Note: the PDK is modified. The flow below ran on ASAP7 with modified .lib files, in which the cells' delays, pin capacitances and power were randomly rescaled. The results are therefore not those of the original ASAP7. The other PDK files (.lef, .gds, wire RC) are unchanged.

$ cat src/rtl/idli_pkg.sv
// Shared types and constants for the idli execute stage.
// Holds the ALU/compare opcode encodings and the flag-to-compare mapping.
package idli_pkg;

  localparam int unsigned ALU_SLICE_W_DEFAULT = 4;

  typedef enum logic [2:0] {
    AluAdd = 3'd0,
    AluAnd = 3'd1,
    AluOr  = 3'd2,
    AluXor = 3'd3,
    AluShl = 3'd4
  } alu_op_t;

  typedef enum logic [2:0] {
    CmpNone = 3'd0,
    CmpEq   = 3'd1,
    CmpNe   = 3'd2,
    CmpLt   = 3'd3,
    CmpLtu  = 3'd4,
    CmpGe   = 3'd5,
    CmpGeu  = 3'd6
  } cmp_op_t;

  // Flags come from lhs-rhs: cout=1 means no borrow (lhs >= rhs unsigned).
  function automatic logic cmp_eval(input cmp_op_t op, input logic zero, input logic n,
                                    input logic v, input logic cout);
    logic r;
    r = 1'b0;
    case (op)
      CmpEq:   r = zero;
      CmpNe:   r = ~zero;
      CmpLt:   r = n ^ v;
      CmpLtu:  r = ~cout;
      CmpGe:   r = ~(n ^ v);
      CmpGeu:  r = cout;
      default: r = 1'b0;
    endcase
    return r;
  endfunction

endpackage

$ cat src/rtl/idli_alu_slice_m.sv
// Combinational SLICE_W-bit ALU slice; carry-in doubles as the shift-in bit for SHL.
// msb_cin is the carry into the top bit, used for signed overflow on the final slice.
module idli_alu_slice_m
  import idli_pkg::*;
#(
  parameter int unsigned SLICE_W = ALU_SLICE_W_DEFAULT
) (
  input  logic [SLICE_W-1:0] a,
  input  logic [SLICE_W-1:0] b,
  input  alu_op_t            op,
  input  logic               inv,
  input  logic               cin,
  output logic [SLICE_W-1:0] res,
  output logic               cout,
  output logic               msb_cin
);

  logic [SLICE_W-1:0] b_eff;
  logic [SLICE_W:0]   sum;
  logic [SLICE_W:0]   shl;

  assign b_eff = inv ? ~b : b;
  assign sum   = {1'b0, a} + {1'b0, b_eff} + {{SLICE_W{1'b0}}, cin};
  // Concatenation keeps the shift well-formed even for 1-bit slices.
  assign shl   = {a, cin};

  assign msb_cin = a[SLICE_W-1] ^ b_eff[SLICE_W-1] ^ sum[SLICE_W-1];

  always_comb begin
    res  = '0;
    cout = 1'b0;
    case (op)
      AluAdd: begin
        res  = sum[SLICE_W-1:0];
        cout = sum[SLICE_W];
      end
      AluAnd: res = a & b_eff;
      AluOr:  res = a | b_eff;
      AluXor: res = a ^ b_eff;
      AluShl: begin
        res  = shl[SLICE_W-1:0];
        cout = shl[SLICE_W];
      end
      default: begin
        res  = '0;
        cout = 1'b0;
      end
    endcase
  end

endmodule

$ cat src/rtl/idli_serial_alu_m.sv
// Bit-serial ALU/compare unit: one operand slice per cycle, LSB first, under the sync counter.
// Registers the result slice each cycle and pulses compare flags after the final slice.
module idli_serial_alu_m
  import idli_pkg::*;
#(
  parameter int unsigned DATA_W  = 16,
  parameter int unsigned SLICE_W = ALU_SLICE_W_DEFAULT,
  localparam int unsigned NSLICE = DATA_W / SLICE_W,
  localparam int unsigned CTR_W  = (NSLICE > 1) ? $clog2(NSLICE) : 1
) (
  input  logic               i_alu_gck,
  input  logic               i_alu_rst_n,
  input  logic [CTR_W-1:0]   i_alu_ctr,
  input  logic               i_alu_vld,
  input  alu_op_t            i_alu_op,
  input  logic               i_alu_inv,
  input  logic               i_alu_cin,
  input  cmp_op_t            i_alu_cmp_op,
  input  logic [SLICE_W-1:0] i_alu_lhs,
  input  logic [SLICE_W-1:0] i_alu_rhs,
  output logic [SLICE_W-1:0] o_alu_res,
  output logic               o_alu_res_vld,
  output logic               o_alu_cout,
  output logic               o_alu_cmp,
  output logic               o_alu_cmp_vld
);

  localparam logic [0:0]       StIdle  = 1'b0;
  localparam logic [0:0]       StBusy  = 1'b1;
  localparam logic [CTR_W-1:0] LastIdx = CTR_W'(NSLICE - 1);

  logic [0:0]       state_q, state_d;
  logic [CTR_W-1:0] idx_q;
  alu_op_t          op_q;
  logic             inv_q;
  cmp_op_t          cmp_op_q;
  logic             carry_q;
  logic             zero_q;

  logic [SLICE_W-1:0] res_q;
  logic               res_vld_q;
  logic               cout_q;
  logic               cmp_q;
  logic               cmp_vld_q;

  logic    acc_cont, acc_start, accept, last;
  alu_op_t start_op, cur_op;
  logic    start_inv, start_cin, cur_inv, cur_cin;
  cmp_op_t cur_cmp;
  logic    zero_acc, flag_n, flag_v;

  logic [SLICE_W-1:0] slice_res;
  logic               slice_cout;
  logic               slice_msb_cin;

  always_comb begin
    acc_cont  = (state_q == StBusy) && i_alu_vld && (i_alu_ctr == idx_q);
    // A slice-0 arriving out of sequence restarts rather than merely aborting.
    acc_start = i_alu_vld && (i_alu_ctr == '0) && !acc_cont;
    accept    = acc_cont | acc_start;
    last      = accept && (i_alu_ctr == LastIdx);

    // Compares always run lhs-rhs, whatever the decoded op says.
    if (i_alu_cmp_op != CmpNone) begin
      start_op  = AluAdd;
      start_inv = 1'b1;
      start_cin = 1'b1;
    end else begin
      start_op  = i_alu_op;
      start_inv = i_alu_inv;
      start_cin = (i_alu_op == AluShl) ? 1'b0 : i_alu_cin;
    end

    cur_op  = acc_start ? start_op     : op_q;
    cur_inv = acc_start ? start_inv    : inv_q;
    cur_cin = acc_start ? start_cin    : carry_q;
    cur_cmp = acc_start ? i_alu_cmp_op : cmp_op_q;

    state_d = (accept && !last) ? StBusy : StIdle;
  end

  idli_alu_slice_m #(
    .SLICE_W (SLICE_W)
  ) u_slice (
    .a       (i_alu_lhs),
    .b       (i_alu_rhs),
    .op      (cur_op),
    .inv     (cur_inv),
    .cin     (cur_cin),
    .res     (slice_res),
    .cout    (slice_cout),
    .msb_cin (slice_msb_cin)
  );

  always_comb begin
    zero_acc = (acc_start | zero_q) & ~(|slice_res);
    flag_n   = slice_res[SLICE_W-1];
    flag_v   = slice_msb_cin ^ slice_cout;
  end

  always_ff @(posedge i_alu_gck or negedge i_alu_rst_n) begin
    if (!i_alu_rst_n) begin
      state_q   <= StIdle;
      idx_q     <= '0;
      op_q      <= AluAdd;
      inv_q     <= 1'b0;
      cmp_op_q  <= CmpNone;
      carry_q   <= 1'b0;
      zero_q    <= 1'b0;
      res_q     <= '0;
      res_vld_q <= 1'b0;
      cout_q    <= 1'b0;
      cmp_q     <= 1'b0;
      cmp_vld_q <= 1'b0;
    end else begin
      state_q   <= state_d;
      res_vld_q <= accept;
      cmp_vld_q <= last;
      if (accept) begin
        res_q   <= slice_res;
        carry_q <= slice_cout;
        zero_q  <= zero_acc;
        idx_q   <= i_alu_ctr + 1'b1;
      end
      if (acc_start) begin
        op_q     <= start_op;
        inv_q    <= start_inv;
        cmp_op_q <= i_alu_cmp_op;
      end
      if (last) begin
        cout_q <= slice_cout;
        cmp_q  <= cmp_eval(cur_cmp, zero_acc, flag_n, flag_v, slice_cout);
      end
    end
  end

  assign o_alu_res     = res_q;
  assign o_alu_res_vld = res_vld_q;
  assign o_alu_cout    = cout_q;
  assign o_alu_cmp     = cmp_q;
  assign o_alu_cmp_vld = cmp_vld_q;

endmodule

$ cat config.mk
export PLATFORM = asap7
export DESIGN_NAME = idli_serial_alu_m
export DESIGN_NICKNAME = d
export VERILOG_FILES = /design/src/rtl/idli_pkg.sv /design/src/rtl/idli_alu_slice_m.sv /design/src/rtl/idli_serial_alu_m.sv
export SDC_FILE = /design/constraint.sdc
export NUM_CORES = 1
export LEC_CHECK = 0
export BC_NLDM_LIB_FILES = /design/modified/asap7sc7p5t_AO_RVT_FF_nldm_211120.lib /design/modified/asap7sc7p5t_INVBUF_RVT_FF_nldm_220122.lib /design/modified/asap7sc7p5t_OA_RVT_FF_nldm_211120.lib /design/modified/asap7sc7p5t_SIMPLE_RVT_FF_nldm_211120.lib /design/modified/asap7sc7p5t_SEQ_RVT_FF_nldm_220123.lib
export BUFFER_PORTS_ARGS = -buffer_cell BUFx4_ASAP7_75t_R
export CORE_ASPECT_RATIO = 1.75
export CORE_MARGIN = 1.2
export CORE_UTILIZATION = 40
export CORNER = BC
export DETAILED_ROUTE_END_ITERATION = 8
export HOLD_SLACK_MARGIN = 8.0
export PLACE_DENSITY_LB_ADDON = 0.12
export SYNTH_ARGS = -nofsm -noshare
export SYNTH_HDL_FRONTEND = slang
export SYNTH_SLANG_ARGS = --single-unit
$ cat constraint.sdc
# times in ps, capacitances in fF
create_clock -name i_alu_gck -period 1375 [get_ports i_alu_gck]
set_input_delay 0 -clock i_alu_gck [delete_from_list [all_inputs] [get_ports i_alu_gck]]
set_output_delay 0 -clock i_alu_gck [all_outputs]
set_load 2 [all_outputs]
$ cat asap7_excerpts/config.mk
# From asap7/config.mk (excerpt)
# A value set with ?= is a default, which the design's own settings replace.
export DONT_USE_CELLS          = *x1p*_ASAP7* *xp*_ASAP7*
export DONT_USE_CELLS          += SDF* ICG*
export MIN_ROUTING_LAYER       ?= M2
export MIN_CLK_ROUTING_LAYER   ?= M4
export MAX_ROUTING_LAYER       ?= M7
$ cat asap7_excerpts/tech.lef
# From asap7/lef/asap7_tech_1x_201209.lef (excerpt)
LAYER M1
  TYPE ROUTING ;
  DIRECTION VERTICAL ;
  PITCH 0.036 ;
  WIDTH 0.018 ;
END M1
LAYER M2
  TYPE ROUTING ;
  DIRECTION HORIZONTAL ;
  WIDTH 0.018 ;
  PITCH 0.045 0.036 ;
END M2
LAYER M3
  TYPE ROUTING ;
  DIRECTION VERTICAL ;
  PITCH 0.036 ;
  WIDTH 0.018 ;
END M3
LAYER M4
  TYPE ROUTING ;
  DIRECTION HORIZONTAL ;
  PITCH 0.048 ;
  WIDTH 0.024 ;
END M4
LAYER M5
  TYPE ROUTING ;
  DIRECTION VERTICAL ;
  PITCH 0.048 ;
  WIDTH 0.024 ;
END M5
LAYER M6
  TYPE ROUTING ;
  DIRECTION HORIZONTAL ;
  PITCH 0.064 ;
  WIDTH 0.032 ;
END M6
LAYER M7
  TYPE ROUTING ;
  DIRECTION VERTICAL ;
  PITCH 0.064 ;
  WIDTH 0.032 ;
  TYPE ROUTING ;
  DIRECTION VERTICAL ;
END M7
# From asap7/lef/asap7sc7p5t_28_R_1x_220121a.lef (excerpt)
SITE asap7sc7p5t
  CLASS CORE ;
  SIZE 0.054 BY 0.270 ;
END asap7sc7p5t
$ cat asap7_excerpts/setRC.tcl
# From asap7/setRC.tcl (excerpt)
# Resistance in kohm and capacitance in fF, per um of wire. Final timing uses extracted values instead.
set_layer_rc -layer M2 -resistance 4.62311E-02 -capacitance 1.84542E-01
set_layer_rc -layer M3 -resistance 3.63251E-02 -capacitance 1.53955E-01
set_layer_rc -layer M4 -resistance 2.03083E-02 -capacitance 1.89434E-01
set_layer_rc -layer M5 -resistance 1.93005E-02 -capacitance 1.71593E-01
set_layer_rc -layer M6 -resistance 1.18619E-02 -capacitance 1.76146E-01
set_layer_rc -layer M7 -resistance 1.25311E-02 -capacitance 1.47030E-01
set_wire_rc -signal -resistance 3.23151E-02 -capacitance 1.73323E-01
set_wire_rc -clock -resistance 5.13971E-02 -capacitance 1.44549E-01
$ cat asap7_excerpts/modified/cells.lib
/* modified .lib (not the original values) */
/* An excerpt, not the whole library; the values are the modified ones that the flow read. It holds,
   for a selection of cell families, the type with the most instances after synthesis (run 1). Some
   cells of the worst setup path after synthesis (run 1) are included. Delay tables are given for
   some arcs of that path, cut to the rows and columns near its slews and loads. Where several
   tables fit an arc's edges, the slowest sets its delay; tables that set no delay on this path are
   left out. The other tables are samples, cut to their first index points. All files have the units
   and conditions of the first. Everything else is left out. */
/* /design/modified/asap7sc7p5t_AO_RVT_FF_nldm_211120.lib (modified) */
library (asap7sc7p5t_AO_RVT_FF_nldm_211120) {
  delay_model : table_lookup;
  capacitive_load_unit (1,ff);
  leakage_power_unit : "1pW";
  time_unit : "1ps";
  voltage_unit : "1V";
  nom_voltage : 0.77;
  lu_table_template (delay_template_7x7_x1) {
    variable_1 : input_net_transition;
    variable_2 : total_output_net_capacitance;
  }
  cell (AO21x1_ASAP7_75t_R) {
    area : 0.08748;
    leakage_power () {
      value : 109.08;
    }
    pin (Y) {
      direction : output;
      function : "(A1 * A2) + (B)";
    }
    pin (A1) {
      direction : input;
      capacitance : 0.73781;
      rise_capacitance : 0.73781;
      fall_capacitance : 0.7278;
    }
    pin (A2) {
      direction : input;
      capacitance : 0.754666;
      rise_capacitance : 0.754666;
      fall_capacitance : 0.754461;
    }
    pin (B) {
      direction : input;
      capacitance : 0.755011;
      rise_capacitance : 0.745913;
      fall_capacitance : 0.755011;
    }
  }
  cell (AOI211x1_ASAP7_75t_R) {
    area : 0.17496;
    pin (Y) {
      direction : output;
      function : "(!A1 * !B * !C) + (!A2 * !B * !C)";
      timing () {
        related_pin : "C";
        timing_sense : negative_unate;
        timing_type : combinational;
        when : "(!A1 * A2 * !B)";
        cell_fall (delay_template_7x7_x1) {
          index_1 ("10, 20, 40");
          index_2 ("1.44, 2.88");
          values ( \
            "12.0215, 16.5078", \
            "15.2768, 20.5976", \
            "19.6, 26.6044" \
          );
        }
      }
    }
    pin (A1) {
      direction : input;
      capacitance : 1.08977;
      rise_capacitance : 1.07945;
      fall_capacitance : 1.08977;
    }
    pin (A2) {
      direction : input;
      capacitance : 1.18643;
      rise_capacitance : 1.16761;
      fall_capacitance : 1.18643;
    }
    pin (B) {
      direction : input;
      capacitance : 1.16034;
      rise_capacitance : 1.14093;
      fall_capacitance : 1.16034;
    }
    pin (C) {
      direction : input;
      capacitance : 1.26102;
      rise_capacitance : 1.26102;
      fall_capacitance : 1.25906;
    }
  }
}
/* /design/modified/asap7sc7p5t_INVBUF_RVT_FF_nldm_220122.lib (modified) */
library (asap7sc7p5t_INVBUF_RVT_FF_nldm_211120) {
  lu_table_template (delay_template_7x7_x1) {
    variable_1 : input_net_transition;
    variable_2 : total_output_net_capacitance;
  }
  cell (BUFx12f_ASAP7_75t_R) {
    area : 0.26244;
    pin (Y) {
      direction : output;
      function : "A";
      timing () {
        related_pin : "A";
        timing_sense : positive_unate;
        timing_type : combinational;
        cell_fall (delay_template_7x7_x1) {
          index_1 ("10, 20");
          index_2 ("5.76, 11.52");
          values ( \
            "19.6738, 22.1563", \
            "23.9479, 26.4495" \
          );
        }
      }
    }
    pin (A) {
      direction : input;
      capacitance : 3.48635;
      rise_capacitance : 3.48635;
      fall_capacitance : 3.47986;
    }
  }
  cell (BUFx2_ASAP7_75t_R) {
    area : 0.0729;
    leakage_power () {
      value : 97.416;
    }
    pin (Y) {
      direction : output;
      function : "A";
    }
    pin (A) {
      direction : input;
      capacitance : 0.773236;
      rise_capacitance : 0.773236;
      fall_capacitance : 0.772786;
    }
  }
  cell (INVx1_ASAP7_75t_R) {
    area : 0.04374;
    leakage_power () {
      value : 32.9424;
    }
    pin (Y) {
      direction : output;
      function : "!A";
      timing () {
        related_pin : "A";
        timing_sense : negative_unate;
        timing_type : combinational;
        cell_fall (delay_template_7x7_x1) {
          index_1 ("40, 80, 160");
          index_2 ("2.88, 5.76");
          values ( \
            "24.1156, 35.1524", \
            "30.9871, 45.9587", \
            "39.5551, 59.1384" \
          );
        }
      }
    }
    pin (A) {
      direction : input;
      capacitance : 0.820459;
      rise_capacitance : 0.820414;
      fall_capacitance : 0.820459;
    }
  }
}
/* /design/modified/asap7sc7p5t_OA_RVT_FF_nldm_211120.lib (modified) */
library (asap7sc7p5t_OA_RVT_FF_nldm_211120) {
  lu_table_template (delay_template_7x7_x1) {
    variable_1 : input_net_transition;
    variable_2 : total_output_net_capacitance;
  }
  cell (OA21x2_ASAP7_75t_R) {
    area : 0.10206;
    leakage_power () {
      value : 119.577;
    }
    pin (Y) {
      direction : output;
      function : "(A1 * B) + (A2 * B)";
    }
    pin (A1) {
      direction : input;
      capacitance : 0.77913;
      rise_capacitance : 0.768751;
      fall_capacitance : 0.77913;
    }
    pin (A2) {
      direction : input;
      capacitance : 0.817097;
      rise_capacitance : 0.817097;
      fall_capacitance : 0.81701;
    }
    pin (B) {
      direction : input;
      capacitance : 0.801764;
      rise_capacitance : 0.801764;
      fall_capacitance : 0.792858;
    }
  }
  cell (OA31x2_ASAP7_75t_R) {
    area : 0.2187;
    pin (Y) {
      direction : output;
      function : "(A1 * B1) + (A2 * B1) + (A3 * B1)";
      timing () {
        related_pin : "A2";
        timing_sense : positive_unate;
        timing_type : combinational;
        cell_rise (delay_template_7x7_x1) {
          index_1 ("5, 10, 20");
          index_2 ("1.44, 2.88");
          values ( \
            "29.6108, 33.7612", \
            "31.5509, 35.7202", \
            "36.0497, 40.166" \
          );
        }
      }
    }
    pin (A1) {
      direction : input;
      capacitance : 1.23084;
      rise_capacitance : 1.208;
      fall_capacitance : 1.23084;
    }
    pin (A2) {
      direction : input;
      capacitance : 1.23627;
      rise_capacitance : 1.21622;
      fall_capacitance : 1.23627;
    }
    pin (A3) {
      direction : input;
      capacitance : 1.45995;
      rise_capacitance : 1.45995;
      fall_capacitance : 1.45795;
    }
    pin (B1) {
      direction : input;
      capacitance : 0.700767;
      rise_capacitance : 0.700767;
      fall_capacitance : 0.691286;
    }
  }
}
/* /design/modified/asap7sc7p5t_SIMPLE_RVT_FF_nldm_211120.lib (modified) */
library (asap7sc7p5t_SIMPLE_RVT_FF_nldm_250407) {
  lu_table_template (delay_template_7x7) {
    variable_1 : input_net_transition;
    variable_2 : total_output_net_capacitance;
  }
  power_lut_template (power_template_7x7) {
    variable_1 : input_transition_time;
    variable_2 : total_output_net_capacitance;
  }
  cell (AND2x2_ASAP7_75t_R) {
    area : 0.08748;
    pin (Y) {
      direction : output;
      function : "(A * B)";
      timing () {
        related_pin : "B";
        timing_sense : positive_unate;
        timing_type : combinational;
        cell_rise (delay_template_7x7) {
          index_1 ("40, 80, 160");
          index_2 ("1.44, 2.88, 5.76");
          values ( \
            "41.292, 46.0344, 54.2233", \
            "49.8238, 54.6531, 62.9035", \
            "60.0179, 65.2536, 73.7159" \
          );
        }
      }
    }
    pin (A) {
      direction : input;
      capacitance : 0.571182;
      rise_capacitance : 0.571182;
      fall_capacitance : 0.559778;
    }
    pin (B) {
      direction : input;
      capacitance : 0.582781;
      rise_capacitance : 0.5819;
      fall_capacitance : 0.582781;
    }
  }
  cell (AND3x1_ASAP7_75t_R) {
    area : 0.08748;
    cell_leakage_power : 94.1442;
    leakage_power () {
      value : 94.1442;
    }
    pin (Y) {
      direction : output;
      function : "(A * B * C)";
    }
    pin (A) {
      direction : input;
      capacitance : 0.659855;
      rise_capacitance : 0.658946;
      fall_capacitance : 0.659855;
    }
    pin (B) {
      direction : input;
      capacitance : 0.618571;
      rise_capacitance : 0.618571;
      fall_capacitance : 0.607289;
    }
    pin (C) {
      direction : input;
      capacitance : 0.651871;
      rise_capacitance : 0.651871;
      fall_capacitance : 0.639813;
    }
  }
  cell (FAx1_ASAP7_75t_R) {
    area : 0.20412;
    cell_leakage_power : 167.244;
    leakage_power () {
      value : 167.244;
    }
    pin (CON) {
      direction : output;
      function : "(!A * !B) + (!A * !CI) + (!B * !CI)";
      timing () {
        related_pin : "CI";
        timing_sense : negative_unate;
        timing_type : combinational;
        when : "(!A * B)";
        cell_rise (delay_template_7x7) {
          index_1 ("40, 80, 160");
          index_2 ("1.44, 2.88, 5.76, 11.52");
          values ( \
            "31.6551, 40.8748, 58.0255, 92.0771", \
            "41.0996, 53.0325, 72.7209, 106.864", \
            "54.0805, 69.5022, 94.9297, 136.003" \
          );
        }
      }
    }
    pin (SN) {
      direction : output;
      function : "(A * B * !CI) + (A * !B * CI) + (!A * B * CI) + (!A * !B * !CI)";
    }
    pin (A) {
      direction : input;
      capacitance : 2.6154;
      rise_capacitance : 2.6154;
      fall_capacitance : 2.61299;
    }
    pin (B) {
      direction : input;
      capacitance : 2.86973;
      rise_capacitance : 2.86555;
      fall_capacitance : 2.86973;
    }
    pin (CI) {
      direction : input;
      capacitance : 2.11365;
      rise_capacitance : 2.11077;
      fall_capacitance : 2.11365;
    }
  }
  cell (NAND2x1_ASAP7_75t_R) {
    area : 0.08748;
    cell_leakage_power : 70.1019;
    leakage_power () {
      value : 70.1019;
    }
    pin (Y) {
      direction : output;
      function : "(!A) + (!B)";
      timing () {
        related_pin : "A";
        timing_sense : negative_unate;
        timing_type : combinational;
        cell_rise (delay_template_7x7) {
          index_1 ("5, 10, 20");
          index_2 ("0.72, 1.44, 2.88");
          values ( \
            "9.38348, 11.8062, 16.5157", \
            "11.3667, 13.8039, 18.5454", \
            "14.8761, 17.776, 22.7044" \
          );
        }
      }
      internal_power () {
        related_pin : "B";
        rise_power (power_template_7x7) {
          index_1 ("5, 10");
          index_2 ("0.72, 1.44, 2.88");
          values ( \
            "0.32374, 0.353953, 0.381596", \
            "0.29527, 0.321483, 0.351971" \
          );
        }
      }
    }
    pin (A) {
      direction : input;
      capacitance : 1.25162;
      rise_capacitance : 1.25162;
      fall_capacitance : 1.21256;
    }
    pin (B) {
      direction : input;
      capacitance : 1.25344;
      rise_capacitance : 1.25157;
      fall_capacitance : 1.25344;
    }
  }
  cell (NOR2x1_ASAP7_75t_R) {
    area : 0.08748;
    cell_leakage_power : 47.7078;
    leakage_power () {
      value : 47.7078;
    }
    pin (Y) {
      direction : output;
      function : "(!A * !B)";
      timing () {
        related_pin : "A";
        timing_sense : negative_unate;
        timing_type : combinational;
        cell_rise (delay_template_7x7) {
          index_1 ("5, 10, 20");
          index_2 ("0.72, 1.44, 2.88");
          values ( \
            "12.15, 15.5328, 22.1491", \
            "14.3325, 17.8232, 24.4726", \
            "17.1441, 21.306, 28.6945" \
          );
        }
      }
    }
    pin (A) {
      direction : input;
      capacitance : 1.04586;
      rise_capacitance : 1.01064;
      fall_capacitance : 1.04586;
    }
    pin (B) {
      direction : input;
      capacitance : 1.06002;
      rise_capacitance : 1.06002;
      fall_capacitance : 1.05814;
    }
  }
  cell (OR3x1_ASAP7_75t_R) {
    area : 0.08748;
    cell_leakage_power : 91.7364;
    leakage_power () {
      value : 91.7364;
    }
    pin (Y) {
      direction : output;
      function : "(A) + (B) + (C)";
      internal_power () {
        related_pin : "C";
        rise_power (power_template_7x7) {
          index_1 ("5, 10");
          index_2 ("0.72, 1.44");
          values ( \
            "0.346977, 0.358332", \
            "0.338339, 0.347368" \
          );
        }
      }
    }
    pin (A) {
      direction : input;
      capacitance : 0.725601;
      rise_capacitance : 0.725601;
      fall_capacitance : 0.724238;
    }
    pin (B) {
      direction : input;
      capacitance : 0.680638;
      rise_capacitance : 0.667621;
      fall_capacitance : 0.680638;
    }
    pin (C) {
      direction : input;
      capacitance : 0.717357;
      rise_capacitance : 0.702811;
      fall_capacitance : 0.717357;
    }
  }
  cell (OR3x2_ASAP7_75t_R) {
    area : 0.10206;
    pin (Y) {
      direction : output;
      function : "(A) + (B) + (C)";
      timing () {
        related_pin : "C";
        timing_sense : positive_unate;
        timing_type : combinational;
        cell_fall (delay_template_7x7) {
          index_1 ("10, 20, 40, 80");
          index_2 ("2.88, 5.76, 11.52");
          values ( \
            "33.0434, 38.5593, 47.8408", \
            "35.027, 40.5511, 49.8214", \
            "38.5569, 44.1597, 53.4841", \
            "44.0572, 49.8051, 59.3264" \
          );
        }
      }
    }
    pin (A) {
      direction : input;
      capacitance : 0.726574;
      rise_capacitance : 0.726574;
      fall_capacitance : 0.725425;
    }
    pin (B) {
      direction : input;
      capacitance : 0.680579;
      rise_capacitance : 0.667434;
      fall_capacitance : 0.680579;
    }
    pin (C) {
      direction : input;
      capacitance : 0.714183;
      rise_capacitance : 0.699708;
      fall_capacitance : 0.714183;
    }
  }
  cell (TIEHIx1_ASAP7_75t_R) {
    area : 0.04374;
    cell_leakage_power : 1.22808;
    leakage_power () {
      value : 1.22808;
    }
    pin (H) {
      direction : output;
      function : "1";
    }
  }
  cell (XNOR2x1_ASAP7_75t_R) {
    area : 0.17496;
    pin (Y) {
      direction : output;
      function : "(A * B) + (!A * !B)";
      timing () {
        related_pin : "B";
        timing_sense : positive_unate;
        timing_type : combinational;
        when : "A";
        cell_rise (delay_template_7x7) {
          index_1 ("5, 10, 20");
          index_2 ("0.72, 1.44, 2.88");
          values ( \
            "16.3273, 17.9757, 20.7743", \
            "17.3821, 19.0256, 21.8285", \
            "19.3452, 21.0061, 23.8311" \
          );
        }
      }
    }
    pin (A) {
      direction : input;
      capacitance : 2.18559;
      rise_capacitance : 2.12755;
      fall_capacitance : 2.18559;
    }
    pin (B) {
      direction : input;
      capacitance : 2.20901;
      rise_capacitance : 2.19043;
      fall_capacitance : 2.20901;
    }
  }
  cell (XNOR2x2_ASAP7_75t_R) {
    area : 0.16038;
    cell_leakage_power : 175.976;
    leakage_power () {
      value : 175.976;
    }
    pin (Y) {
      direction : output;
      function : "(A * B) + (!A * !B)";
    }
    pin (A) {
      direction : input;
      capacitance : 1.40691;
      rise_capacitance : 1.39858;
      fall_capacitance : 1.40691;
    }
    pin (B) {
      direction : input;
      capacitance : 1.31864;
      rise_capacitance : 1.31864;
      fall_capacitance : 1.19368;
    }
  }
}
/* /design/modified/asap7sc7p5t_SEQ_RVT_FF_nldm_220123.lib (modified) */
library (asap7sc7p5t_SEQ_RVT_FF_nldm_220123) {
  lu_table_template (delay_template_7x7) {
    variable_1 : input_net_transition;
    variable_2 : total_output_net_capacitance;
  }
  power_lut_template (passive_power_template_7x1) {
    variable_1 : input_transition_time;
  }
  cell (DFFASRHQNx1_ASAP7_75t_R) {
    area : 0.37908;
    leakage_power () {
      value : 242.152;
    }
    pin (QN) {
      direction : output;
      function : "IQN";
      timing () {
        related_pin : "CLK";
        timing_sense : non_unate;
        timing_type : rising_edge;
        cell_rise (delay_template_7x7) {
          index_1 ("5, 10, 20");
          index_2 ("1.44, 2.88, 5.76");
          values ( \
            "72.8564, 83.3497, 100.77", \
            "75.6018, 86.1001, 103.517", \
            "80.4766, 90.974, 108.396" \
          );
        }
      }
    }
    pin (CLK) {
      direction : input;
      capacitance : 0.62894;
      rise_capacitance : 0.62894;
      fall_capacitance : 0.628698;
      internal_power () {
        when : "(!D * !RESETN * !SETN * !QN)";
        rise_power (passive_power_template_7x1) {
          index_1 ("5, 10");
          values ( \
            "0.418125, 0.412075" \
          );
        }
      }
    }
    pin (D) {
      direction : input;
      capacitance : 0.779286;
      rise_capacitance : 0.779286;
      fall_capacitance : 0.775639;
    }
    pin (RESETN) {
      direction : input;
      capacitance : 1.00364;
      rise_capacitance : 1.00364;
      fall_capacitance : 1.00038;
    }
    pin (SETN) {
      direction : input;
      capacitance : 1.45558;
      rise_capacitance : 1.45264;
      fall_capacitance : 1.45558;
    }
    ff (IQN,IQNN) {
      clear : "!SETN";
      clocked_on : "CLK";
      next_state : "!D";
      preset : "!RESETN";
    }
  }
}
The following results are with the modified .lib, not the original.
-- The excerpt's cells in the synthesized netlist (run 1)
- cells by type (cell ; count ; total area (um^2)):
    INVx1 ; 34 ; 1.487
    NAND2x1 ; 25 ; 2.187
    OR3x1 ; 22 ; 1.925
    DFFASRHQNx1 ; 20 ; 7.582
    OA21x2 ; 17 ; 1.735
    AND3x1 ; 14 ; 1.225
    AO21x1 ; 11 ; 0.962
    NOR2x1 ; 8 ; 0.700
    AND2x2 ; 7 ; 0.612
    BUFx2 ; 5 ; 0.364
    AOI211x1 ; 4 ; 0.700
    FAx1 ; 2 ; 0.408
    XNOR2x2 ; 2 ; 0.321
    OR3x2 ; 2 ; 0.204
    BUFx12f ; 1 ; 0.262
    OA31x2 ; 1 ; 0.219
    XNOR2x1 ; 1 ; 0.175
    TIEHIx1 ; 1 ; 0.044
    types not in the excerpt (30) ; 73 ; 8.835
    all cells ; 250 ; 29.947

-- Worst setup path after synthesis (run 1), arc by arc
OpenSTA, ideal clock, no wires.
- path kind: register to register
- launch clock arrival: 0.0 ps
- arc by arc (cell ; arc ; edges ; input transition (ps) ; fanout ; load capacitance (fF) ; arc delay (ps) ; output arrival (ps)):
    DFFASRHQNx1 ; CLK->QN ; rise->rise ; 0.0 ; 6 ; 4.86 ; 92.6 ; 92.6
    INVx1 ; A->Y ; rise->fall ; 69.6 ; 5 ; 3.30 ; 31.3 ; 123.8
    OR3x2 ; C->Y ; fall->fall ; 39.7 ; 4 ; 3.10 ; 38.9 ; 162.8
    AND2x4 ; A->Y ; fall->fall ; 18.3 ; 2 ; 4.30 ; 36.9 ; 199.6
    BUFx12f ; A->Y ; fall->fall ; 16.7 ; 10 ; 9.35 ; 24.1 ; 223.7
    AND3x1 ; A->Y ; fall->fall ; 12.1 ; 1 ; 0.76 ; 23.2 ; 246.9
    AO21x1 ; B->Y ; fall->fall ; 14.8 ; 2 ; 2.36 ; 28.2 ; 275.2
    INVx1 ; A->Y ; fall->rise ; 20.2 ; 1 ; 2.11 ; 17.7 ; 292.8
    FAx1 ; CI->CON ; rise->fall ; 22.5 ; 3 ; 4.37 ; 35.8 ; 328.6
    FAx1 ; CI->CON ; fall->rise ; 57.3 ; 4 ; 3.61 ; 50.8 ; 379.4
    AND2x2 ; B->Y ; rise->rise ; 73.0 ; 1 ; 1.26 ; 47.7 ; 427.1
    AOI211x1 ; C->Y ; rise->fall ; 18.1 ; 1 ; 1.55 ; 15.1 ; 442.1
    OAI22x1 ; B2->Y ; fall->rise ; 38.1 ; 5 ; 4.49 ; 44.2 ; 486.3
    XNOR2x2 ; A->Y ; rise->rise ; 61.5 ; 1 ; 2.19 ; 34.5 ; 520.8
    XNOR2x1 ; B->Y ; rise->rise ; 13.7 ; 2 ; 2.11 ; 21.1 ; 541.9
    AND3x1 ; C->Y ; rise->rise ; 24.7 ; 1 ; 0.82 ; 36.8 ; 578.6
    OA21x2 ; A2->Y ; rise->rise ; 18.4 ; 1 ; 1.22 ; 28.1 ; 606.8
    OA31x2 ; A2->Y ; rise->rise ; 12.6 ; 1 ; 0.78 ; 30.8 ; 637.6
- data arrival time: 637.6 ps
- data required time: 1347.8 ps
- path slack: 710.2 ps

The following results are with the modified .lib, not the original.
==> results.yml, run 1 <==
worst_setup_path:
  cp.arrival_ps: 768
  crit_fanout: 13
  startpoint_type: "flop"
  cp-end-kind: "flop"
  crit_type: "reg2reg"
  crit_required_ps: 1417
clock_network:
  clock_latency_ps: 61
  tritoncts: "done"
  cts_setup_buffers: 0
  numCtsBuffers: 3
  cts_sinks: 20
  clkTransAtPathRegs_ps: 29
  clockBufferDepth: 2
  h-tree-depth: 1
  cts.root.buffer_cell: "BUFx4"
floorplan:
  io_pins: 29
  initial_utilization: 0.417
  die_w_um: 8.94
  row_count: 41
  die_h_um: 13.8
  design.core.area_um2: 71.7
  dieArea_um2: 124
yosys:
  yosys.area_share.simple: 0.326
  synth_adder_area_share: 0.0180
  synth_area_um2: 29.9
  synth_compound_area_frac: 0.286
  syn_inst: 250
  yosys_warnings: 1
  ys_seq_area_frac: 0.253
  ys.flop_type: "DFFASRHQNx1"
  synth_xor_area_frac: 0.0166
  synth.distinct_cells: 48
  synthArstFlopShare: 1.00
  synth_comb_area_leader: "simple AND/OR/NAND/NOR gates"
  ys_ff_latch: 20
  syn_avg_cell_area_um2: 0.120
finish:
  drive_gt1_frac: 0.392
  fin_cells: 396
  antenna_cells: 0
  layout_commonest_cell: "INVx1"
  final_cell_area_um2: 37.1
  layout_common_cells: "INVx1 (34), BUFx4 (31), NAND2x1 (25), BUFx2 (25), OR3x1 (22)"
  n_fill_cell: 426
  area_delta_synth_final_pct: 23.8
  nets: 338
sta:
  setup_viol: 0
  rsz0062_at_grt: "false"
  fmaxAchievable_ghz: 1.38
  clock_skew_ps: 3.67
  fin_hold_ws_ps: 9.73
  tightest_slew_ps: 138
  tns_ps: 0
  finalHoldViolations: 0
  worst_slew_margin_rel: 0.569
  maxSlewViolCount: 0
  fin_crit_sh: 0.528
  fin_crit_ps: 726
route:
  vias: 2484
  wl_um: 669
  viasPerCell: 6.27
  antenna_left: 0
  drtIter0Drc: 37
  dr.pass1.iters: 2
  post-route-drc-count: 0
  wire_per_inst_um: 1.69
flow_run:
  max-cap-violations: 0
placed_design:
  gp_congestion: 0.496
  placedInstanceArea_um2: 34.8
  post-dp-hpwl_um: 548
  place_inst: 367
  port_buffers: 28
min_path:
  hold_path.class: "in2async"
power_and_ir_drop:
  ir_drop_mv: 0.625
  power.density_nw_per_um2: 3030
  cellLeakagePower_uw: 0.0253
global_routing:
  grt_pass1_wl_mm: 1.10
  overflow: 0
  grt_max_degree: 21
  first_global_vias: 2375
  grt_usage: 0.0698
outcome:
  run_status: "finished clean"
area by class of cell:
type                            count  area [µm²]  share of cell area
Clock buffer                        4       0.481              0.0130
Inverter                           37        1.71              0.0460
Multi-Input combinational cell    180        19.3               0.522
Sequential cell                    20        7.58               0.205
Tap cell                           82        2.39              0.0645
Tie cell                           20       0.875              0.0236
Timing Repair Buffer               53        4.68               0.126
synth_stat cells, drive strengths merged, types with 3 or more instances:
master,count,share of area
AND2,9,0.030
AND3,15,0.044
AO21,12,0.036
AO32,5,0.019
AOI21,4,0.016
AOI211,4,0.023
BUF,12,0.042
DFFASRHQN,20,0.25
INV,37,0.057
NAND2,26,0.078
NOR2,9,0.028
OA21,17,0.058
OA211,14,0.055
OAI21,5,0.019
OR2,5,0.015
OR3,28,0.089
OR4,6,0.020
XNOR2,3,0.017
worst max-delay path, cell delays in order (launching register included):
cell         delay, ps
DFFASRHQNx1        110
INVx1               36
OR3x2               56
AND2x4              59
AND3x1              32
AO21x1              30
INVx1               19
FAx1                38
FAx1                54
AND2x2              49
AOI211x1            16
OAI22x1             49
XNOR2x2             35
XNOR2x1             22
AND3x1              37
OA21x2              28
OA31x2              31
flip-flops by register name, indices dropped and copies added, names as in the netlist:
signal / cells
o_alu_res_vld: 1
o_alu_cmp_vld: 1
o_alu_cout: 1
state_q: 1
inv_q: 1
carry_q: 1
op_q: 3
o_alu_res: 4
o_alu_cmp: 1
zero_q: 1
cmp_op_q: 3
idx_q: 2
final timing paths:
path                                             to  slack (ps)  cells past startpoint                     start
setup / recovery              o_alu_cmp$_DFFE_PN0P_         649                     16      idx_q[1]$_DFFE_PN0P_
hold / removal                      inv_q$_DFF_PN0_          10                      5               i_alu_rst_n
setup reg to reg              o_alu_cmp$_DFFE_PN0P_         649                     16      idx_q[1]$_DFFE_PN0P_
hold reg to reg            o_alu_res[2]$_DFFE_PN0P_          87                      2  o_alu_res[2]$_DFFE_PN0P_
max in group asynchronous      idx_q[1]$_DFFE_PN0P_        1330                      5               i_alu_rst_n
min in group i_alu_gck            op_q[1]$_DFF_PN0_          11                      5               i_alu_op[1]
repair_timing:
item                       4_1_cts  5_1_grt
hold buffers                    25        0
hold endpoints to repair        30        0
resized for setup                0        0
setup endpoints to repair        0        0
layer usage:
layer  part of all wire  up-vias  wire length (µm)  global-route usage
M7                    0        -                 0                   0
M6                    0        0                 0                   0
M5                0.036        0                24              0.0235
M4                0.060       19                40              0.0118
M3                 0.60      111               399               0.169
M2                 0.31     1373               205               0.129
M1                    -      981                 -                   -
per-stage QoR:
step	power, µW	setup slack, ps	util
after floorplan	84.9	710	-
after global placement	94.7	668	0.485
after detailed placement	94.9	659	0.485
after CTS	112	654	0.517
after global routing	116	632	0.517
final	112	649	0.517
cell families after synthesis:
group,Yosys count
simple gates,103
compound gates,71
buf+inv,49
flops,20
xor+xnor,3
fa+ha+maj,3
other cells,1
power by group:
part | switching (µW) | internal, µW
registers | 4.38 | 31.1
clock network | 8.92 | 7.01
logic | 29.9 | 31.0
Power figures use the tool's default switching activity.
==> run 2: changes to the inputs <==
Clock period 1375 ps to 670 ps, I/O delays scaled along.
The following results are with the modified .lib, not the original.
==> results.yml, run 2 (synthesis results as in run 1) <==
outcome:
  run_status: "finished clean"
clock_network:
  cts.root.buffer_cell: "BUFx4"
  hold_buffers: 24
  h-tree-depth: 1
  tritoncts: "done"
  numCtsBuffers: 3
  cts_setup_buffers: 0
  clock_latency_ps: 61
  cts_resized: 0
  cts_sinks: 20
  clkTransAtPathRegs_ps: 30
  clockBufferDepth: 2
worst_setup_path:
  rr_endpoint: "o_alu_cmp$_DFFE_PN0P_"
  crit_type: "reg2reg"
  reg2reg_depth: 15
  startpoint_type: "flop"
  crit_required_ps: 709
  crit_end: "o_alu_cmp$_DFFE_PN0P_"
  r2r_slack_ps: 23
  cp.arrival_ps: 687
  crit_fanout: 6
  cp-end-kind: "flop"
  cp-startpoint: "state_q$_DFF_PN0_"
  rr_startpoint: "state_q$_DFF_PN0_"
sta:
  tns_ps: 0
  maxSlewViolCount: 0
  fmaxAchievable_ghz: 1.54
  tightest_slew_ps: 132
  worst_slew_margin_rel: 0.589
  fin_crit_sh: 0.966
  finalHoldViolations: 0
  rsz0062_at_grt: "false"
  fin_crit_ps: 647
  layout_setup_ws_ps: 22.5
  fin_hold_ws_ps: 10.0
  clock_skew_ps: 3.62
  setup_viol: 0
finish:
  antenna_cells: 0
  utilization: 0.523
  area_delta_synth_final_pct: 25.2
  nets: 344
  n_fill_cell: 445
  layout_common_cells: "INVx1 (34), BUFx4 (31), NAND2x1 (25)"
  layout_commonest_cell: "INVx1"
  final_cell_area_um2: 37.5
  largest_reg_flops: 4
  drive_gt1_frac: 0.403
floorplan:
  io_pins: 29
  design.core.area_um2: 71.7
  die_w_um: 8.94
  die_h_um: 13.8
  dieArea_um2: 124
  row_count: 41
  initial_utilization: 0.417
route:
  viasPerCell: 6.09
  wire_per_inst_um: 1.70
  post-route-drc-count: 0
  drtIter0Drc: 16
  wl_um: 683
  antenna_left: 0
  vias: 2450
  dr.pass1.iters: 2
global_routing:
  grt_pass1_wl_mm: 1.11
  grt_max_degree: 21
  first_global_vias: 2366
  grt_usage: 0.0706
  overflow: 0
flow_run:
  max-cap-violations: 0
power_and_ir_drop:
  ir_drop_mv: 1.34
  power.density_nw_per_um2: 6110
  cellLeakagePower_uw: 0.0259
placed_design:
  port_buffers: 28
  gp_congestion: 0.497
  pre_cts_slack_ps: 32.9
  post-dp-hpwl_um: 568
  placedInstanceArea_um2: 35.4
min_path:
  hold_path.class: "in2reg"
run 2: layout make-up:
class                           instances  area (µm²)  share of cell area
Inverter                               37        1.71              0.0455
Tap cell                               82        2.39              0.0638
Multi-Input combinational cell        180        19.3               0.516
Clock inverter                          1      0.0729             0.00194
Clock buffer                            3       0.306             0.00816
Sequential cell                        20        7.58               0.202
Timing Repair Buffer                   59        5.22               0.139
Tie cell                               20       0.875              0.0233
run 2: power breakdown:
part	internal [µW]	switching (µW)	leakage, µW
registers	63.8	7.50	0.00294
clock network	9.82	18.6	0.000305
logic	65.4	63.9	0.0226
run 2: metal layers:
layer | part of all wire | up-vias | global-route usage | wire, µm
M2 | 0.30 | 1354 | 0.118 | 208
M4 | 0.044 | 18 | 0.0125 | 30
M1 | - | 991 | - | -
M6 | 0 | 0 | 0 | 0
M3 | 0.61 | 87 | 0.179 | 419
M7 | 0 | - | 0 | 0
M5 | 0.035 | 0 | 0.0255 | 24
run 2: how the worst min path moves through the flow:
stage	startpoint	endpoint	slack, ps	depth (start not counted)
3_3_place_gp	i_alu_rst_n	op_q[0]$_DFF_PN0_	0.9	1
5_1_grt	i_alu_op[1]	op_q[1]$_DFF_PN0_	9	5
4_1_cts	i_alu_op[1]	op_q[1]$_DFF_PN0_	8	5
6_report	i_alu_op[1]	op_q[1]$_DFF_PN0_	10	5
3_5_place_dp	i_alu_rst_n	op_q[0]$_DFF_PN0_	1	1
2_1_floorplan	i_alu_rst_n	carry_q$_DFFE_PN0P_	-30	0
run 2: through the flow:
step | total power [µW] | std cells
CTS | 230 | 402
global route | 237 | 402
finish | 229 | 402
detailed placement | 198 | 374
floorplan | 174 | 269
global placement | 197 | 374
run 2: critical path: stages (launching register included):
cell and delay (ps):
DFFASRHQNx1 111, OR3x2 54, AND2x4 40, AND3x1 24, AO21x1 31, INVx1 20
FAx1 38, FAx1 54, AND2x2 49, AOI211x1 16, OAI22x1 36, XNOR2x2 33
XNOR2x1 21, AND3x1 37, OA21x2 28, OA31x2 31
==> run 3: changes to the inputs <==
--- a/config.mk
+++ b/config.mk
@@ -10,5 +10,5 @@
 export CORE_ASPECT_RATIO = 1.75
 export CORE_MARGIN = 1.2
-export CORE_UTILIZATION = 40
+export CORE_UTILIZATION = 59
 export CORNER = BC
 export DETAILED_ROUTE_END_ITERATION = 8
--- a/constraint.sdc
+++ b/constraint.sdc
@@ -3,3 +3,3 @@
 set_input_delay 0 -clock i_alu_gck [delete_from_list [all_inputs] [get_ports i_alu_gck]]
 set_output_delay 0 -clock i_alu_gck [all_outputs]
-set_load 2 [all_outputs]
+set_load 10 [all_outputs]
The following results are with the modified .lib, not the original.
==> results.yml, run 3 (synthesis results as in run 1) <==
finish:
  drive_gt1_frac: 0.414
  multi_input_area_um2: 19.4
  layout_commonest_cell: "INVx1"
  largest_reg_flops: 4
  utilization: 0.773
  antenna_cells: 0
  final_cell_area_um2: 37.5
  n_fill_cell: 267
  nets: 350
  area_delta_synth_final_pct: 25.3
  register_area_um2: 7.58
  layout_common_cells: "INVx1 (33), BUFx2 (28), BUFx4 (28)"
sta:
  clock_skew_ps: 5.75
  finalHoldViolations: 0
  setup_viol: 0
  fin_crit_ps: 656
  maxSlewViolCount: 0
  worst_slew_margin_rel: 0.582
  layout_setup_ws_ps: 14.4
  tns_ps: 0
  fin_crit_sh: 0.979
  fmaxAchievable_ghz: 1.53
  tightest_slew_ps: 134
global_routing:
  use_m2: 0.154
  use_m4: 0.0151
  grt_usage: 0.0904
  busiest_layer: "M3"
  first_global_vias: 2481
  overflow: 0
  grtUsagem3: 0.238
  grt_max_degree: 21
  grt_pass1_wl_mm: 1.09
power_and_ir_drop:
  p_sw_uw: 107
  power.density_nw_per_um2: 6520
  ir_drop_mv: 3.66
  switching_share: 0.439
  clock_power_share: 0.101
  combPwrFrac: 0.606
  cellLeakagePower_uw: 0.0264
  pwr-share-seq: 0.293
  internal_power_uw: 137
  totalPowerFinal_uw: 245
route:
  viasPerCell: 6.46
  dr.pass1.iters: 3
  wire_per_inst_um: 1.72
  drtIter0Drc: 89
  vias: 2545
  antenna_left: 0
  wl_um: 676
  post-route-drc-count: 0
worst_setup_path:
  cp_cell_sequence: "INVx1 -> OR3x2 -> AND2x4 -> AND3x1 -> AO21x1 -> INVx1 -> FAx1 -> NAND2x1 -> OA211x2 -> OA211x2 -> NOR2x1 -> AO211x2 -> XNOR2x1 -> AND3x1 -> OA21x2 -> OA31x2"
  crit_required_ps: 703
  cp.arrival_ps: 689
  cp-startpoint: "idx_q[0]$_DFFE_PN0P_"
  cp_slowest_cell: "DFFASRHQNx1"
  rr_endpoint: "o_alu_cmp$_DFFE_PN0P_"
  startpoint_type: "flop"
  rr_startpoint: "idx_q[0]$_DFFE_PN0P_"
  crit_type: "reg2reg"
  reg2reg_depth: 16
  cp-end-kind: "flop"
  crit_fanout: 7
  max_stage_delay_ps: 94
  r2r_slack_ps: 14
clock_network:
  clkTransAtPathRegs_ps: 48
  cts.root.buffer_cell: "BUFx2"
  numCtsBuffers: 3
  h-tree-depth: 1
  cts_sinks: 20
  tritoncts: "done"
  clockBufferDepth: 2
  clock_latency_ps: 56
outcome:
  run_status: "finished clean"
flow_run:
  max-cap-violations: 0
floorplan:
  io_pins: 29
  row_count: 34
  dieArea_um2: 92.0
  die_w_um: 7.79
  design.core.area_um2: 48.6
  initial_utilization: 0.616
  die_h_um: 11.8
min_path:
  hold_path.class: "in2async"
placed_design:
  pre_cts_slack_ps: 17.3
  post-dp-hpwl_um: 520
  port_buffers: 28
  placedInstanceArea_um2: 35.0
  gp_congestion: 0.502
run 3: final cells by class:
cell class | count | area share
Clock buffer | 3 | 0.00583
Timing Repair Buffer | 64 | 0.150
Multi-Input combinational cell | 181 | 0.518
Clock inverter | 1 | 0.00194
Inverter | 37 | 0.0458
Sequential cell | 20 | 0.202
Tap cell | 68 | 0.0528
Tie cell | 20 | 0.0233
run 3: stage by stage:
step	std cells	hold WS (ps)
after floorplan	269	-30.4
after global placement	360	0.783
after detailed placement	360	1.09
after CTS	389	10.3
after global routing	394	12.8
final	394	8.96
run 3: power groups by stage:
stage / clock (µW) / sequential [µW] / combinational [µW]
floorplan: 0 / 73.2 / 116
global placement: 0 / 72.7 / 139
detailed placement: 0 / 72.7 / 140
CTS: 24.5 / 71.4 / 145
global route: 25.4 / 72.4 / 153
finish: 24.7 / 71.6 / 148
run 3: how the worst max path moves through the flow:
| stage | end | slack, ps | cells after the start |
|---|---|---|---|
| after detailed placement | o_alu_cmp$_DFFE_PN0P_ | 17 | 16 |
| after CTS | o_alu_cmp$_DFFE_PN0P_ | 3 | 16 |
| after floorplan | o_alu_cmp$_DFFE_PN0P_ | 5 | 17 |
| final | o_alu_cmp$_DFFE_PN0P_ | 14 | 16 |
| after global routing | o_alu_cmp$_DFFE_PN0P_ | -1 | 16 |
| after global placement | o_alu_cmp$_DFFE_PN0P_ | 30 | 16 |
run 3: repair_timing:
action / CTS / global route
setup buffers: 0 / 4
hold buffers: 25 / 0
setup endpoints to repair: 0 / 1
endpoints found under the hold margin: 35 / 0
gates resized for setup: 0 / 1
run 3: worst max-delay path: cells and delay by family (launching register included):
family / cells / cell delay (ps)
buffers and inverters: 2 / 56
adders and majority gates: 1 / 48
xor gates and xnor gates: 1 / 26
DFF: 1 / 94
AOI/OAI and AO/OA: 6 / 224
and+or+nand+nor: 6 / 182
run 3: per-layer routing:
| metal | share of wire | wire (µm) |
|---|---|---|
| M7 | 0 | 0 |
| M6 | 0 | 0 |
| M5 | 0.028 | 19 |
| M4 | 0.056 | 38 |
| M3 | 0.62 | 418 |
| M2 | 0.30 | 200 |
